==> src/rtl/distribuidor_destino_if.sv <==
// Handshake and per-channel drain bundle between the upstream stream, the
// distributor and the four downstream consumers.
interface distribuidor_destino_if #(
  parameter int unsigned DATA_W = 8,
  parameter int unsigned DEST_W = 4,
  parameter int unsigned CNT_W  = 8
) ();
  logic              valid_in;
  logic [DATA_W-1:0] data_in;
  logic [DEST_W-1:0] dest_in;
  logic              ready_in;
  logic              pop0, pop1, pop2, pop3;
  logic [DATA_W-1:0] data_out0, data_out1, data_out2, data_out3;
  logic              empty0, empty1, empty2, empty3;
  logic              full0, full1, full2, full3;
  logic              err_dest;
  logic [CNT_W-1:0]  drop_cnt;

  modport master (
    output valid_in, data_in, dest_in, pop0, pop1, pop2, pop3,
    input  ready_in, data_out0, data_out1, data_out2, data_out3,
    input  empty0, empty1, empty2, empty3, full0, full1, full2, full3,
    input  err_dest, drop_cnt
  );

  modport slave (
    input  valid_in, data_in, dest_in, pop0, pop1, pop2, pop3,
    output ready_in, data_out0, data_out1, data_out2, data_out3,
    output empty0, empty1, empty2, empty3, full0, full1, full2, full3,
    output err_dest, drop_cnt
  );
endinterface

==> src/rtl/distribuidor_destino.sv <==
// Egress distributor: steers a one-hot tagged word stream into four
// independent first-word-fall-through FIFOs, dropping illegally tagged words.
module distribuidor_destino #(
  parameter int unsigned DATA_W = 8,
  parameter int unsigned DEST_W = 4,
  parameter int unsigned DEPTH  = 4,
  parameter int unsigned ADDR_W = 2,
  parameter int unsigned CNT_W  = 8
) (
  input  logic                   clk,
  input  logic                   reset_L,
  distribuidor_destino_if.slave  bus
);
  localparam int unsigned NCH = 4;
  localparam int unsigned CW  = ADDR_W + 1;

  logic [DATA_W-1:0] mem_q [NCH][DEPTH];
  logic [DATA_W-1:0] mem_d [NCH][DEPTH];
  logic [ADDR_W-1:0] wr_q [NCH], wr_d [NCH];
  logic [ADDR_W-1:0] rd_q [NCH], rd_d [NCH];
  logic [CW-1:0]     count_q [NCH], count_d [NCH];
  logic [NCH-1:0]    empty_q, empty_d, full_q, full_d;
  logic              err_q, err_d;
  logic [CNT_W-1:0]  drop_q, drop_d;

  logic              legal_c, ready_c, accept_c;
  logic [NCH-1:0]    pop_req_c, push_c, pop_c;
  logic [DATA_W-1:0] dout_c [NCH];

  // Backpressure looks only at registered full flags: a same-cycle pop never frees a slot.
  always_comb begin
    legal_c   = $onehot(bus.dest_in);
    ready_c   = ~bus.valid_in | ~legal_c | ~(|(bus.dest_in[NCH-1:0] & full_q));
    accept_c  = bus.valid_in & ready_c;
    pop_req_c = {bus.pop3, bus.pop2, bus.pop1, bus.pop0};
    push_c    = (accept_c && legal_c) ? bus.dest_in[NCH-1:0] : '0;
    pop_c     = pop_req_c & ~empty_q;
  end

  always_comb begin
    mem_d   = mem_q;
    wr_d    = wr_q;
    rd_d    = rd_q;
    count_d = count_q;
    empty_d = empty_q;
    full_d  = full_q;
    err_d   = bus.valid_in & ~legal_c;
    drop_d  = drop_q;
    for (int i = 0; i < NCH; i++) begin
      if (push_c[i]) begin
        mem_d[i][wr_q[i]] = bus.data_in;
        wr_d[i]           = wr_q[i] + ADDR_W'(1);
      end
      if (pop_c[i]) rd_d[i] = rd_q[i] + ADDR_W'(1);
      count_d[i] = count_q[i] + CW'(push_c[i]) - CW'(pop_c[i]);
      empty_d[i] = (count_d[i] == CW'(0));
      full_d[i]  = (count_d[i] == CW'(DEPTH));
    end
    if (err_d && (drop_q != {CNT_W{1'b1}})) drop_d = drop_q + CNT_W'(1);
  end

  always_ff @(posedge clk or negedge reset_L) begin
    if (!reset_L) begin
      for (int i = 0; i < NCH; i++) begin
        for (int j = 0; j < DEPTH; j++) mem_q[i][j] <= '0;
        wr_q[i]    <= '0;
        rd_q[i]    <= '0;
        count_q[i] <= '0;
      end
      empty_q <= '1;
      full_q  <= '0;
      err_q   <= 1'b0;
      drop_q  <= '0;
    end else begin
      mem_q   <= mem_d;
      wr_q    <= wr_d;
      rd_q    <= rd_d;
      count_q <= count_d;
      empty_q <= empty_d;
      full_q  <= full_d;
      err_q   <= err_d;
      drop_q  <= drop_d;
    end
  end

  // Head word is forced to zero whenever the channel is empty.
  always_comb begin
    for (int i = 0; i < NCH; i++) dout_c[i] = empty_q[i] ? '0 : mem_q[i][rd_q[i]];
  end

  assign bus.ready_in  = ready_c;
  assign bus.data_out0 = dout_c[0];
  assign bus.data_out1 = dout_c[1];
  assign bus.data_out2 = dout_c[2];
  assign bus.data_out3 = dout_c[3];
  assign bus.empty0    = empty_q[0];
  assign bus.empty1    = empty_q[1];
  assign bus.empty2    = empty_q[2];
  assign bus.empty3    = empty_q[3];
  assign bus.full0     = full_q[0];
  assign bus.full1     = full_q[1];
  assign bus.full2     = full_q[2];
  assign bus.full3     = full_q[3];
  assign bus.err_dest  = err_q;
  assign bus.drop_cnt  = drop_q;
endmodule
==> src/flat_wrapper.sv <==
// flat-port wrapper written by rule: the top's interface ports become plain ports
module distribuidor_destino_flat 
#(
  parameter int unsigned DATA_W = 8,
  parameter int unsigned DEST_W = 4,
  parameter int unsigned DEPTH  = 4,
  parameter int unsigned ADDR_W = 2,
  parameter int unsigned CNT_W  = 8
)
  (clk, reset_L, bus_valid_in, bus_data_in, bus_dest_in, bus_pop0, bus_pop1, bus_pop2, bus_pop3, bus_ready_in, bus_data_out0, bus_data_out1, bus_data_out2, bus_data_out3, bus_empty0, bus_empty1, bus_empty2, bus_empty3, bus_full0, bus_full1, bus_full2, bus_full3, bus_err_dest, bus_drop_cnt);
  distribuidor_destino_if #(.DATA_W(DATA_W), .DEST_W(DEST_W), .CNT_W(CNT_W)) bus_i ();
  input  logic clk;
  input  logic reset_L;
  input wire logic [$bits(bus_i.valid_in)-1:0] bus_valid_in;
  input wire logic [$bits(bus_i.data_in)-1:0] bus_data_in;
  input wire logic [$bits(bus_i.dest_in)-1:0] bus_dest_in;
  input wire logic [$bits(bus_i.pop0)-1:0] bus_pop0;
  input wire logic [$bits(bus_i.pop1)-1:0] bus_pop1;
  input wire logic [$bits(bus_i.pop2)-1:0] bus_pop2;
  input wire logic [$bits(bus_i.pop3)-1:0] bus_pop3;
  output wire logic [$bits(bus_i.ready_in)-1:0] bus_ready_in;
  output wire logic [$bits(bus_i.data_out0)-1:0] bus_data_out0;
  output wire logic [$bits(bus_i.data_out1)-1:0] bus_data_out1;
  output wire logic [$bits(bus_i.data_out2)-1:0] bus_data_out2;
  output wire logic [$bits(bus_i.data_out3)-1:0] bus_data_out3;
  output wire logic [$bits(bus_i.empty0)-1:0] bus_empty0;
  output wire logic [$bits(bus_i.empty1)-1:0] bus_empty1;
  output wire logic [$bits(bus_i.empty2)-1:0] bus_empty2;
  output wire logic [$bits(bus_i.empty3)-1:0] bus_empty3;
  output wire logic [$bits(bus_i.full0)-1:0] bus_full0;
  output wire logic [$bits(bus_i.full1)-1:0] bus_full1;
  output wire logic [$bits(bus_i.full2)-1:0] bus_full2;
  output wire logic [$bits(bus_i.full3)-1:0] bus_full3;
  output wire logic [$bits(bus_i.err_dest)-1:0] bus_err_dest;
  output wire logic [$bits(bus_i.drop_cnt)-1:0] bus_drop_cnt;
  assign bus_i.valid_in = bus_valid_in;
  assign bus_i.data_in = bus_data_in;
  assign bus_i.dest_in = bus_dest_in;
  assign bus_i.pop0 = bus_pop0;
  assign bus_i.pop1 = bus_pop1;
  assign bus_i.pop2 = bus_pop2;
  assign bus_i.pop3 = bus_pop3;
  assign bus_ready_in = bus_i.ready_in;
  assign bus_data_out0 = bus_i.data_out0;
  assign bus_data_out1 = bus_i.data_out1;
  assign bus_data_out2 = bus_i.data_out2;
  assign bus_data_out3 = bus_i.data_out3;
  assign bus_empty0 = bus_i.empty0;
  assign bus_empty1 = bus_i.empty1;
  assign bus_empty2 = bus_i.empty2;
  assign bus_empty3 = bus_i.empty3;
  assign bus_full0 = bus_i.full0;
  assign bus_full1 = bus_i.full1;
  assign bus_full2 = bus_i.full2;
  assign bus_full3 = bus_i.full3;
  assign bus_err_dest = bus_i.err_dest;
  assign bus_drop_cnt = bus_i.drop_cnt;
  distribuidor_destino #(.DATA_W(DATA_W), .DEST_W(DEST_W), .DEPTH(DEPTH), .ADDR_W(ADDR_W), .CNT_W(CNT_W)) u_core (.clk(clk), .reset_L(reset_L), .bus(bus_i));
endmodule
==> config.mk <==
export PLATFORM = asap7
export DESIGN_NAME = distribuidor_destino_flat
export DESIGN_NICKNAME = d
export VERILOG_FILES = /design/src/rtl/distribuidor_destino_if.sv /design/src/rtl/distribuidor_destino.sv /design/src/flat_wrapper.sv
export SDC_FILE = /design/constraint.sdc
export NUM_CORES = 1
export LEC_CHECK = 0
export BUFFER_PORTS_ARGS = -buffer_cell BUFx2_ASAP7_75t_R
export CORE_UTILIZATION = 45
export CORNER = BC
export CTS_CLUSTER_SIZE = 10
export DETAILED_ROUTE_END_ITERATION = 8
export PLACE_DENSITY = 0.75
export SLEW_MARGIN = 10
export SYNTH_ARGS = -nofsm -noshare
export SYNTH_HDL_FRONTEND = slang
export SYNTH_SLANG_ARGS = --single-unit
==> constraint.sdc <==
# times in ps, capacitances in fF
create_clock -name clk -period 460 [get_ports clk]
set_clock_uncertainty 20 [all_clocks]
set_input_delay 0 -clock clk [delete_from_list [all_inputs] [get_ports clk]]
set_output_delay 0 -clock clk [all_outputs]
set_load 0.5 [all_outputs]
## Word level (Yosys, flattened, before mapping)

Index checks and enable logic that the tools add are counted.

- Add/sub/neg operators: 20
- Magnitude comparators: 12
- Multiplexer cells: 29
- Reduce and logical (&&, ||, !) cells: 11
- Bitwise gates (word level): 18
- Eq/ne operators: 6

Operators by type and width:

| cell | number |
|---|---|
| $bwmux 32 | 4 |
| $mux 8 | 16 |
| $bmux 8 s2 | 4 |
| $demux 8 s2 | 4 |
| $ge 3x3->1 const B | 8 |
| $not 2->3 | 8 |
| $add 2x1->2 const B | 8 |
| $add 3x1->3 | 4 |
| $eq 3x3->1 const B | 4 |
| $logic_not 3->1 | 4 |
| $lt 3x1->1 const B | 4 |
| $sub 3x1->3 | 4 |
| $add 8x1->8 const B | 1 |
| $and 4x4->4 | 2 |
| $ne 8x8->1 const B | 1 |
| $logic_and 1x1->1 | 6 |
| $add 1x1->2 | 2 |
| $mux 4 | 1 |
| $not 4->4 | 1 |
| $reduce_or 4->1 | 1 |
| $add 3x3->3 | 1 |
| $eq 3x1->1 const B | 1 |
| $not 1->1 | 3 |
| $and 1x1->1 | 2 |
| $or 1x1->1 | 2 |

- Output and inout port bits: 50
- Register bits after elaboration: 173
- Bits of input ports: 19

## Depth between registers and ports, before layout

Gate-level depths: netlist of the first run.

- Depth after elaboration: 12
- Depth in mapped cells: 12

## Worst setup path before layout of the first run

No wires, ideal clock.

- Kind: register to register
- Start point: register u_core.full_q[1]
- End point: register u_core.empty_q[3]
- Clock period less this slack: 254.5 ps
- Path slack: 205.5 ps
- Stages on the path, launching flop included: 9
- Arrival time: 219.5 ps
- Required time: 425.0 ps
- Path through: DFFASRHQNx1 INVx2 AOI22x1 AND4x1 BUFx6f BUFx6f AND3x1 FAx1 AND4x1

- Word-level cells in the longest chain between the ends: 10

RTL lines:

| item | RTL line | source |
|---|---|---|
| start, declared | distribuidor_destino.sv:22 | `logic [NCH-1:0] empty_q, empty_d, full_q, full_d;` |
| start signal, assigned | distribuidor_destino.sv:80 | `full_q <= full_d;` |
| $and 4x4->4 | distribuidor_destino.sv:33 | `ready_c = ~bus.valid_in \| ~legal_c \| ~(\|(bus.dest_in[NCH-1:0] & full_q));` |
| $reduce_or 4->1 | distribuidor_destino.sv:33 |  |
| $not 1->1 | distribuidor_destino.sv:33 |  |
| $or 1x1->1 | distribuidor_destino.sv:33 |  |
| $and 1x1->1 | distribuidor_destino.sv:34 | `accept_c = bus.valid_in & ready_c;` |
| $logic_and 1x1->1 | distribuidor_destino.sv:36 | `push_c = (accept_c && legal_c) ? bus.dest_in[NCH-1:0] : '0;` |
| $mux 4 | distribuidor_destino.sv:36 |  |
| $add 3x1->3 | distribuidor_destino.sv:55 | `count_d[i] = count_q[i] + CW'(push_c[i]) - CW'(pop_c[i]);` |
| $sub 3x1->3 | distribuidor_destino.sv:55 |  |
| $logic_not 3->1 | distribuidor_destino.sv:56 | `empty_d[i] = (count_d[i] == CW'(0));` |
| named net u_core.empty_d[3] | distribuidor_destino.sv:22 |  |
| end signal, assigned | distribuidor_destino.sv:79 | `empty_q <= empty_d;` |
| end, declared | distribuidor_destino.sv:22 |  |

The timed path passes the listed nets, and every way through them passes these cells.
A chain may end at the register's enable or synchronous reset.

## Worst setup path in the final report of the first run

- Start point: register u_core.rd_q[0] (netlist bit)
- End point: output port bus_data_out3[2]

- Word-level cells in the longest chain between the ends: 5

RTL lines:

| item | RTL line | source |
|---|---|---|
| start, declared | distribuidor_destino.sv:20 | `logic [ADDR_W-1:0] rd_q [NCH], rd_d [NCH];` |
| start signal, assigned | distribuidor_destino.sv:77 | `rd_q <= rd_d;` |
| $not 2->3 (implied by the code) | distribuidor_destino.sv:88 | `for (int i = 0; i < NCH; i++) dout_c[i] = empty_q[i] ? '0 : mem_q[i][rd_q[i]];` |
| $bmux 8 s2 | distribuidor_destino.sv:88 |  |
| $mux 8 (implied by the code) (2 in a row) | distribuidor_destino.sv:88 |  |
| $mux 8 | distribuidor_destino.sv:88 |  |
| end, declared | flat_wrapper.sv:25 | `output wire logic [$bits(bus_i.data_out3)-1:0] bus_data_out3;` |

Every way passes these cells. The select of a mux whose other input is x is not followed.

==> flow_summary_export.csv, run 1 <==
group,metric,value,unit
finish,drive_gt1_share,32.5,%
setup_path,cp.arrival,279,ps
power,p_seq_share,41.3,%
power,power_density,19200,nW/um2
synthesis,ys_ff_latch,173,
outcome,outcome,"complete, no violations",
clock_tree,clockRootBuffer,"BUFx4",
die,fp-row-count,64,
routing,vias_per_cell,7.24,
finish,ff_latch_area,65.6,um2
sta,fin_crit,299,ps
setup_path,worstPathMaxFanout,34,
routing,ant_nets,0,
power,pwr-share-clk,16.2,%
sta,slew_headroom,33.5,%
power,p_comb_share,42.5,%
clock_tree,cts_setup_buffers,0,
clock_tree,cts.clk_slew.worst_paths,14,ps
clock_tree,htreeDepth,4,
synthesis,syn_inst,949,
synthesis,synth_warnings,1,
setup_path,critPathLaunchType,"register",
synthesis,synth-compound-area-share,20.5,%
power,power.leakage,76.5,nW
power,ir_drop,4.63,mV
clock_tree,clock_path_buffers,2,
die,pin_count,69,
sta,setup-violations-final,0,
synthesis,synth-async-reset-ratio,100,%
synthesis,yosys.area_share.adder,0.592,%
finish,fin_nets,1256,
routing,drt_first_iter_violations,325,
sta,min_period_over_period,64.9,%
power,p_switching,1.08,mW
global_route,first_global_vias,8749,
routing,wire_per_inst,2.17,um
sta,slew_violations,0,
setup_path,worstSetupEndpointType,"output port",
placed_design,routabilityCongestion,0.554,
synthesis,avgSynthCellArea,0.145,um2
finish,synthToLayoutAreaGrowth,16.8,%
finish,fillers,1490,
clock_tree,cts_tree,"done",
die,core-area,301,um2
clock_tree,cts_made_buffers,17,
clock_tree,clkSinkCount,173,
synthesis,yosysUniqueCellTypes,36,
synthesis,ys.flop_type,"DFFASRHQNx1",
finish,antennaDiodeCount,0,
sta,rsz0062_at_grt,"false",
global_route,grt_overflow,0,
global_route,grt_util_all_layers,9.57,%
die,die_h,19.5,um
routing,num_vias,9949,
sta,timing.hold.ws,3.16,ps
sta,tightest_slew,213,ps
synthesis,synth_comb_area_leader,"compound AO/OA/AOI/OAI gates",
die,die-area,380,um2
routing,dr.pass1.iters,4,
finish,multi_input_area,60.1,um2
power,power.internal,2.01,mW
flow_run,maxCapViolCount,0,
die,start_util,45.7,%
sta,finalSetupTns,0,ps
clock_tree,clk_latency,64,ps
die,die_width,19.5,um
worst_hold_path,hold_class,"input pin to async pin",
global_route,grt_pass1_wl,4670,um
synthesis,ys_seq_area_share,47.6,%
sta,max_freq,3350,MHz
power,netSwitchingFraction,34.8,%
routing,routed_wl,2990,um
global_route,grt_max_degree,105,
synthesis,yosys.area_share.xor_xnor,3.50,%
synthesis,yosys.area_share.simple,19.0,%
placed_design,place_hpwl,1980,um
synthesis,synth_area,138,um2
routing,drc,0,
sta,hold_viol,0,
setup_path,crit_required,440,ps
setup_path,crit_type,"register to output port",
placed_design,portBuffers,68,
clock_tree,hold_buffers,96,
[per-stage QoR]
stage	area, um2	utilization, %	power, mW	instances	setup WS, ps
global placement	148	49.2	2.54	1246	188
detailed placement	148	49.2	2.55	1246	181
CTS	161	53.4	3.09	1374	165
floorplan	145	-	2.31	1121	205
global route	161	53.4	3.19	1374	152
finish	161	53.4	3.09	1374	161
[final timing paths]
check	startpoint	end	slack [ps]	depth (start not counted)
worst max register to register	u_core.full_q[3]	u_core.empty_q[3]	174	6
worst max-delay path	u_core.rd_q[0]	bus_data_out3[2]	161	3
min in group clk	bus_dest_in[3]	u_core.count_q[0]	5	7
max in group asynchronous	reset_L	u_core.empty_q[0]	302	9
worst min-delay path	reset_L	u_core.empty_q[1]	3	8
worst min register to register	u_core.mem_q[70]	u_core.mem_q[70]	18	1
[flip-flops by register name, indices dropped and copies added, names as in the netlist]
signal / flops
u_core.bus.drop_cnt: 8
u_core.mem_q: 128
u_core.count_q: 12
u_core.rd_q: 8
u_core.full_q: 4
u_core.empty_q: 4
u_core.wr_q: 8
u_core.bus.err_dest: 1
[cell type report]
class / instances / share of cell area (%)
Clock inverter: 12 / 0.996
Multi-Input combinational cell: 567 / 37.3
Clock buffer: 20 / 2.49
Inverter: 131 / 3.58
Tie cell: 173 / 4.70
Timing Repair Buffer: 170 / 7.86
Tap cell: 128 / 2.32
Sequential cell: 173 / 40.7
[cell usage after synthesis, types with 9 or more instances]
cell         count  area share (%)
OR4x1           15             1.1
AND2x2          13            0.82
AND5x1          17             1.4
AND4x1          23             1.7
BUFx2           63             3.3
OA21x2          76             5.6
OA211x2         64             5.4
NOR2x2           9            0.95
OAI21x1         42             3.6
XNOR2x2         29             3.4
AOI21x1         26             2.2
DFFASRHQNx1    173              48
OR3x1           80             5.1
NAND2x1         79             5.0
INVx1          129             4.1
OR5x1           11            0.93
AO21x1          52             3.3
[critical path: stages, from the launching register on]
cell and delay (ps):
DFFASRHQNx1 117, OA211x2 55, OA21x2 18, BUFx2 13
[metal layers]
metal	vias up	global-route usage [%]	wire length [um]
M1	3625	-	-
M2	5533	23.0	1030
M3	730	19.6	1530
M4	61	2.33	366
M5	0	1.82	55
M6	0	0	0
M7	-	0	0
[power by group through the flow]
stage	combinational [mW]	clock, mW	sequential, mW
floorplan	1.17	0	1.14
global placement	1.25	0	1.28
detailed placement	1.27	0	1.29
CTS	1.31	0.504	1.27
global route	1.38	0.520	1.30
finish	1.31	0.500	1.28
[cell usage in the layout, fill, tap and decap left out, types with 13 or more instances in the layout]
| master | count |
|---|---|
| AND2x2 | 13 |
| OAI21x1 | 42 |
| XNOR2x2 | 29 |
| AO21x1 | 52 |
| BUFx2 | 162 |
| TIEHIx1 | 173 |
| DFFASRHQNx1 | 173 |
| NAND2x1 | 79 |
| BUFx10 | 16 |
| OR4x1 | 15 |
| OR3x1 | 80 |
| AOI21x1 | 26 |
| OA21x2 | 76 |
| AND4x1 | 23 |
| AND5x1 | 17 |
| INVx1 | 129 |
| OA211x2 | 64 |
[kinds of logic after synthesis]
group,Yosys count
buf+inv,208
other cells,1
compound gates,264
fa+ha+maj,4
flops,173
simple gates,269
xor+xnor,30
Power figures use the tool's default switching activity.
==> run 2: changes to the inputs <==
--- a/config.mk
+++ b/config.mk
@@ -10,7 +10,7 @@
 export CORNER = BC
 export CTS_CLUSTER_SIZE = 10
 export DETAILED_ROUTE_END_ITERATION = 8
-export PLACE_DENSITY = 0.75
+export PLACE_DENSITY = 0.78
 export SLEW_MARGIN = 10
 export SYNTH_ARGS = -nofsm -noshare
 export SYNTH_HDL_FRONTEND = slang
==> constraint.sdc (replaced) <==
# times in ps, capacitances in fF
create_clock -name clk -period 260 [get_ports clk]
set_clock_uncertainty 20 [all_clocks]
set_input_delay 0 -clock clk [delete_from_list [all_inputs] [get_ports clk]]
set_output_delay 0 -clock clk [all_outputs]
set_load 0.5 [all_outputs]
==> run 2 against run 1 <==
Sequential share of layout area is 0.58 points lower. Critical path depth is 2 higher. Clock-buffer cell count is 1 higher. Design area is 1.4% higher. Sequential cell count stayed put. Routed wire length is 2.7% higher. Largest cell class unchanged. Utilization is 0.77 points higher. Die area stayed put. The flow now finishes with violations (hold timing).
==> flow_summary_export.csv, run 2 (synthesized netlist as in run 1, its figures left out) <==
group,metric,value,unit
die,die-area,380,um2
finish,reg_top3,"u_core.mem_q: 128 flops, u_core.count_q: 12 flops",
finish,drive_gt1_share,33.8,%
sta,finalSetupTns,0,ps
power,power.leakage,78.8,nW
finish,final_cell_mix,"173 x DFFASRHQNx1, 173 x TIEHIx1, 159 x BUFx2, 129 x INVx1, 80 x OR3x1",
power,power_density,34000,nW/um2
die,pin_count,69,
setup_path,cp_cell_sequence,"BUFx3 -> NAND2x1 -> OA211x2 -> OA21x2 -> BUFx2",
setup_path,cp_slowest_cell,"DFFASRHQNx1",
routing,vias_per_cell,7.30,
sta,max_freq,4020,MHz
finish,antennaDiodeCount,0,
routing,drc,0,
placed_design,pre_cts_slack,18.0,ps
sta,hold_viol,2,
sta,slew_headroom,45.1,%
setup_path,worstPathMaxFanout,32,
global_route,grt_overflow,0,
placed_design,place_hpwl,2090,um
routing,drt_first_iter_violations,228,
setup_path,cpPeakStageDelay,49,ps
worst_hold_path,hold_class,"input pin to async pin",
sta,timing.hold.ws,-0.855,ps
setup_path,crit_type,"register to output port",
die,core-area,301,um2
placed_design,place_area,151,um2
finish,top_register,"u_core.mem_q",
sta,fin_crit,249,ps
die,die_width,19.5,um
clock_tree,clockRootBuffer,"BUFx4",
routing,num_vias,10199,
finish,fin_nets,1279,
die,start_util,45.7,%
routing,routed_wl,3070,um
sta,slew_violations,0,
finish,fin_util,54.2,%
die,die_h,19.5,um
clock_tree,cts_tree,"done",
sta,tightest_slew,176,ps
clock_tree,cts.clk_slew.worst_paths,14,ps
sta,min_period_over_period,95.8,%
finish,postLayoutCellArea,163,um2
setup_path,rr_endpoint,"u_core.full_q[1]",
outcome,outcome,"finished, violations left",
setup_path,rr_worst_depth,6,
clock_tree,clk_latency,65,ps
global_route,first_global_vias,8950,
setup_path,critPathLaunchType,"register",
setup_path,r2r_setup_slack,14,ps
global_route,grt_pass1_wl,4740,um
outcome,violations,"hold timing",
power,ir_drop,8.69,mV
placed_design,routabilityCongestion,0.577,
sta,fin_ws,11.0,ps
setup_path,r2r_start,"u_core.full_q[0]",
global_route,grt_max_degree,49,
placed_design,dp_cells,1270,
setup_path,crit_required,240,ps
sta,rsz0062_at_grt,"false",
clock_tree,clock_path_buffers,2,
clock_tree,htreeDepth,4,
flow_run,maxCapViolCount,0,
routing,wire_per_inst,2.19,um
routing,dr.pass1.iters,4,
finish,synthToLayoutAreaGrowth,18.5,%
finish,final_cells,1397,
finish,largest_register_ffs,128,
setup_path,cp.arrival,229,ps
routing,ant_nets,0,
setup_path,worstSetupEndpointType,"output port",
clock_tree,clkSinkCount,173,
sta,setup-violations-final,0,
global_route,grt_util_all_layers,9.71,%
placed_design,portBuffers,68,
die,fp-row-count,64,
clock_tree,cts_made_buffers,17,
==> run 2: cell count changes in the layout (fill, tap and decap cells not counted), sizes merged <==
cell	delta
INV	-1
BUF	+24
==> run 2: what timing repair did <==
item                                    4_1_cts  5_1_grt
endpoints found under the setup margin        0        8
setup buffers                                 0        4
hold buffers                                 91        1
resized for setup                             0        1
endpoints found under the hold margin       346        1
==> run 2: final cells by class <==
cell class / count / area (um2)
tie cells: 173 / 7.57
repair buffers: 193 / 14.9
multi-input cells: 567 / 60.1
clock buffers: 21 / 4.14
fillers: 1456 / 138
clock inverters: 11 / 1.56
flip-flops and latches: 173 / 65.6
well taps: 128 / 3.73
inverters: 131 / 5.76
==> run 2: report_power, final <==
group          switching (mW)  internal [mW]  total [mW]  leakage (nW)
Sequential              0.386           1.70        2.09          20.2
Combinational            1.13           1.43        2.56          53.8
Clock                   0.420          0.478       0.899          4.85
==> run 2: worst max path at each step <==
stage,startpoint,to,cells after the start
5_1_grt,u_core.rd_q[6],bus_data_out0[3],5
6_report,u_core.rd_q[6],bus_data_out0[5],5
3_5_place_dp,u_core.full_q[2],u_core.full_q[1],6
3_3_place_gp,u_core.full_q[3],u_core.full_q[1],6
4_1_cts,u_core.full_q[1],u_core.full_q[3],7
2_1_floorplan,u_core.full_q[1],u_core.empty_q[3],8
==> run 2: worst max-delay path: cells and delay by family (launching register included) <==
family | cells | cell delay (ps)
buf+inv | 2 | 52
flops | 1 | 49
compound gates | 2 | 44
simple gates | 1 | 10
==> run 2: stage by stage <==
stage | hold WS [ps] | power, mW
after floorplan | -45.8 | 4.09
after global placement | -2.43 | 4.52
after detailed placement | -1.59 | 4.56
after CTS | 0.0993 | 5.52
after global routing | 1.24 | 5.72
final | -0.855 | 5.54
==> run 2: layer usage <==
metal  track usage (%)  vias to the layer above  wire length [um]
M7                   0                        -                 0
M6                   0                        0                 0
M5                2.00                        0                55
M4                2.58                       59               436
M3                19.5                      820              1560
M2                23.4                     5649              1020
M1                   -                     3671                 -
==> run 3: changes to the inputs <==
--- a/config.mk
+++ b/config.mk
@@ -6,12 +6,13 @@
 export NUM_CORES = 1
 export LEC_CHECK = 0
 export BUFFER_PORTS_ARGS = -buffer_cell BUFx2_ASAP7_75t_R
-export CORE_UTILIZATION = 45
+export CORE_UTILIZATION = 50
 export CORNER = BC
 export CTS_CLUSTER_SIZE = 10
 export DETAILED_ROUTE_END_ITERATION = 8
-export PLACE_DENSITY = 0.78
-export SLEW_MARGIN = 10
+export GPL_TIMING_DRIVEN = 1
+export PLACE_DENSITY = 0.83
+export SLEW_MARGIN = 20
 export SYNTH_ARGS = -nofsm -noshare
 export SYNTH_HDL_FRONTEND = slang
 export SYNTH_SLANG_ARGS = --single-unit
==> run 3 against run 2 <==
The flow now finishes without violations. Global-route usage rose by 1.2 points. Critical path type is now register to register. Total power fell by 0.34%. Highest routed layer unchanged. Die area fell by 9.0%.
==> flow_summary_export.csv, run 3 (synthesized netlist as in run 1, its figures left out) <==
group,metric,value,unit
setup_path,worstPathMaxFanout,3,
outcome,outcome,"complete, no violations",
finish,final_cell_mix,"173 x DFFASRHQNx1, 173 x TIEHIx1, 159 x BUFx2, 129 x INVx1, 80 x OR3x1",
finish,largest_register_ffs,128,
clock_tree,cts.clk_slew.worst_paths,13,ps
setup_path,cp_slowest_cell,"FAx1",
die,start_util,50.5,%
routing,routed_wl,3070,um
sta,tightest_slew,127,ps
routing,dr.pass1.iters,4,
sta,max_freq,3990,MHz
setup_path,worstSetupEndpointType,"register",
die,die_width,18.6,um
sta,fin_crit,251,ps
sta,slew_violations,0,
clock_tree,cts_made_buffers,17,
finish,fin_util,59.4,%
setup_path,cp_cell_sequence,"INVx2 -> AOI22x1 -> BUFx2 -> AND4x1 -> AND3x1 -> FAx1 -> AND4x1",
setup_path,crit_required,288,ps
global_route,grt_overflow,0,
die,die_h,18.6,um
finish,fillers,1324,
setup_path,cp_num_buf_inv,2,
flow_run,maxCapViolCount,0,
placed_design,portBuffers,68,
power,power.leakage,78.5,nW
power,power_density,34100,nW/um2
placed_design,routabilityCongestion,0.575,
setup_path,crit_family,"simple AND/OR/NAND/NOR gates",
routing,num_vias,10329,
setup_path,cp.arrival,279,ps
sta,slew_headroom,60.2,%
sta,rsz0062_at_grt,"false",
worst_hold_path,hold_class,"input pin to register",
finish,reg_top3,"u_core.mem_q: 128 flops, u_core.count_q: 12 flops",
clock_tree,htreeDepth,4,
sta,min_period_over_period,96.5,%
routing,vias_per_cell,7.45,
routing,wire_per_inst,2.22,um
die,die-area,346,um2
global_route,grt_pass1_wl,4820,um
sta,setup-violations-final,0,
global_route,grt_max_degree,61,
die,core-area,273,um2
global_route,grt_util_all_layers,10.9,%
finish,top_register,"u_core.mem_q",
sta,hold_viol,0,
setup_path,critPathLaunchType,"register",
die,fp-row-count,61,
routing,ant_nets,0,
setup_path,path_common_cell,"AND4x1",
finish,antennaDiodeCount,0,
finish,drive_gt1_share,33.5,%
clock_tree,cts_tree,"done",
global_route,first_global_vias,9196,
routing,drt_first_iter_violations,234,
setup_path,crit_type,"register to register",
finish,fin_nets,1276,
finish,synthToLayoutAreaGrowth,17.7,%
clock_tree,clockRootBuffer,"BUFx4",
clock_tree,clk_latency,64,ps
clock_tree,clock_path_buffers,2,
clock_tree,post_cts_resized,0,
clock_tree,clkSinkCount,173,
clock_tree,cts_setup_buffers,0,
power,p_total,5.53,mW
setup_path,cpPeakStageDelay,50,ps
sta,finalSetupTns,0,ps
die,pin_count,69,
clock_tree,hold_buffers,92,
power,ir_drop,13.2,mV
routing,drc,0,
placed_design,place_hpwl,2040,um
==> run 3: cell count changes in the layout (fill, tap and decap cells not counted) <==
| cell | delta |
|---|---|
| CKINVDCx5p33 | -1 |
| BUFx3 | -3 |
| BUFx8 | +3 |
| AND3x2 | -1 |
| CKINVDCx6p67 | -1 |
| BUFx6f | -1 |
| AND3x1 | +1 |
| INVx3 | +3 |
| INVx5 | -5 |
==> run 3: path summary, 6_finish.rpt <==
kind,from,cells after the start,endpoint,slack (ps)
max,u_core.full_q[0],7,u_core.full_q[3],9
min,bus_data_in[5],6,u_core.mem_q[93],1
max reg2reg,u_core.full_q[0],7,u_core.full_q[3],9
min reg2reg,u_core.mem_q[67],1,u_core.mem_q[67],18
max in group asynchronous,reset_L,8,u_core.empty_q[0],163
min in group asynchronous,reset_L,8,u_core.mem_q[49],3
==> run 3: metal layers <==
metal / wire, um / track usage (%)
M2: 991 / 26.2
M3: 1560 / 22.3
M4: 461 / 2.96
M5: 60 / 1.94
M6: 0 / 0
M7: 0 / 0
==> run 3: report_power, final <==
part | leakage, nW | switching [mW] | total [mW] | internal [mW]
Sequential | 20.2 | 0.381 | 2.09 | 1.70
Clock | 4.79 | 0.381 | 0.889 | 0.508
Combinational | 53.5 | 1.14 | 2.55 | 1.41
==> run 3: worst min-delay path: stages <==
cell and delay [ps]:
BUFx2 10, BUFx2 12, BUFx2 12, BUFx2 13
BUFx2 26, AO21x1 22
==> run 3: cell type report <==
class,count,area [um2],share of cell area [%]
clock buffers,23,4.59,2.83
clock inverters,7,0.598,0.368
inverters,131,5.76,3.55
multi-input cells,567,60.1,37.0
flip-flops and latches,173,65.6,40.4
well taps,122,3.56,2.19
tie cells,173,7.57,4.66
repair buffers,190,14.5,8.96
==> run 3: metrics by stage <==
stage | instance area [um2] | hold slack, ps | std cells | setup slack [ps]
6_report | 162 | 1.28 | 1386 | 9.16
5_1_grt | 162 | 0.346 | 1386 | 2.47
4_1_cts | 162 | 0.768 | 1386 | 8.90
3_5_place_dp | 150 | -10.2 | 1264 | 15.8
3_3_place_gp | 150 | -10.1 | 1264 | 20.3
2_1_floorplan | 145 | -45.8 | 1121 | 5.48
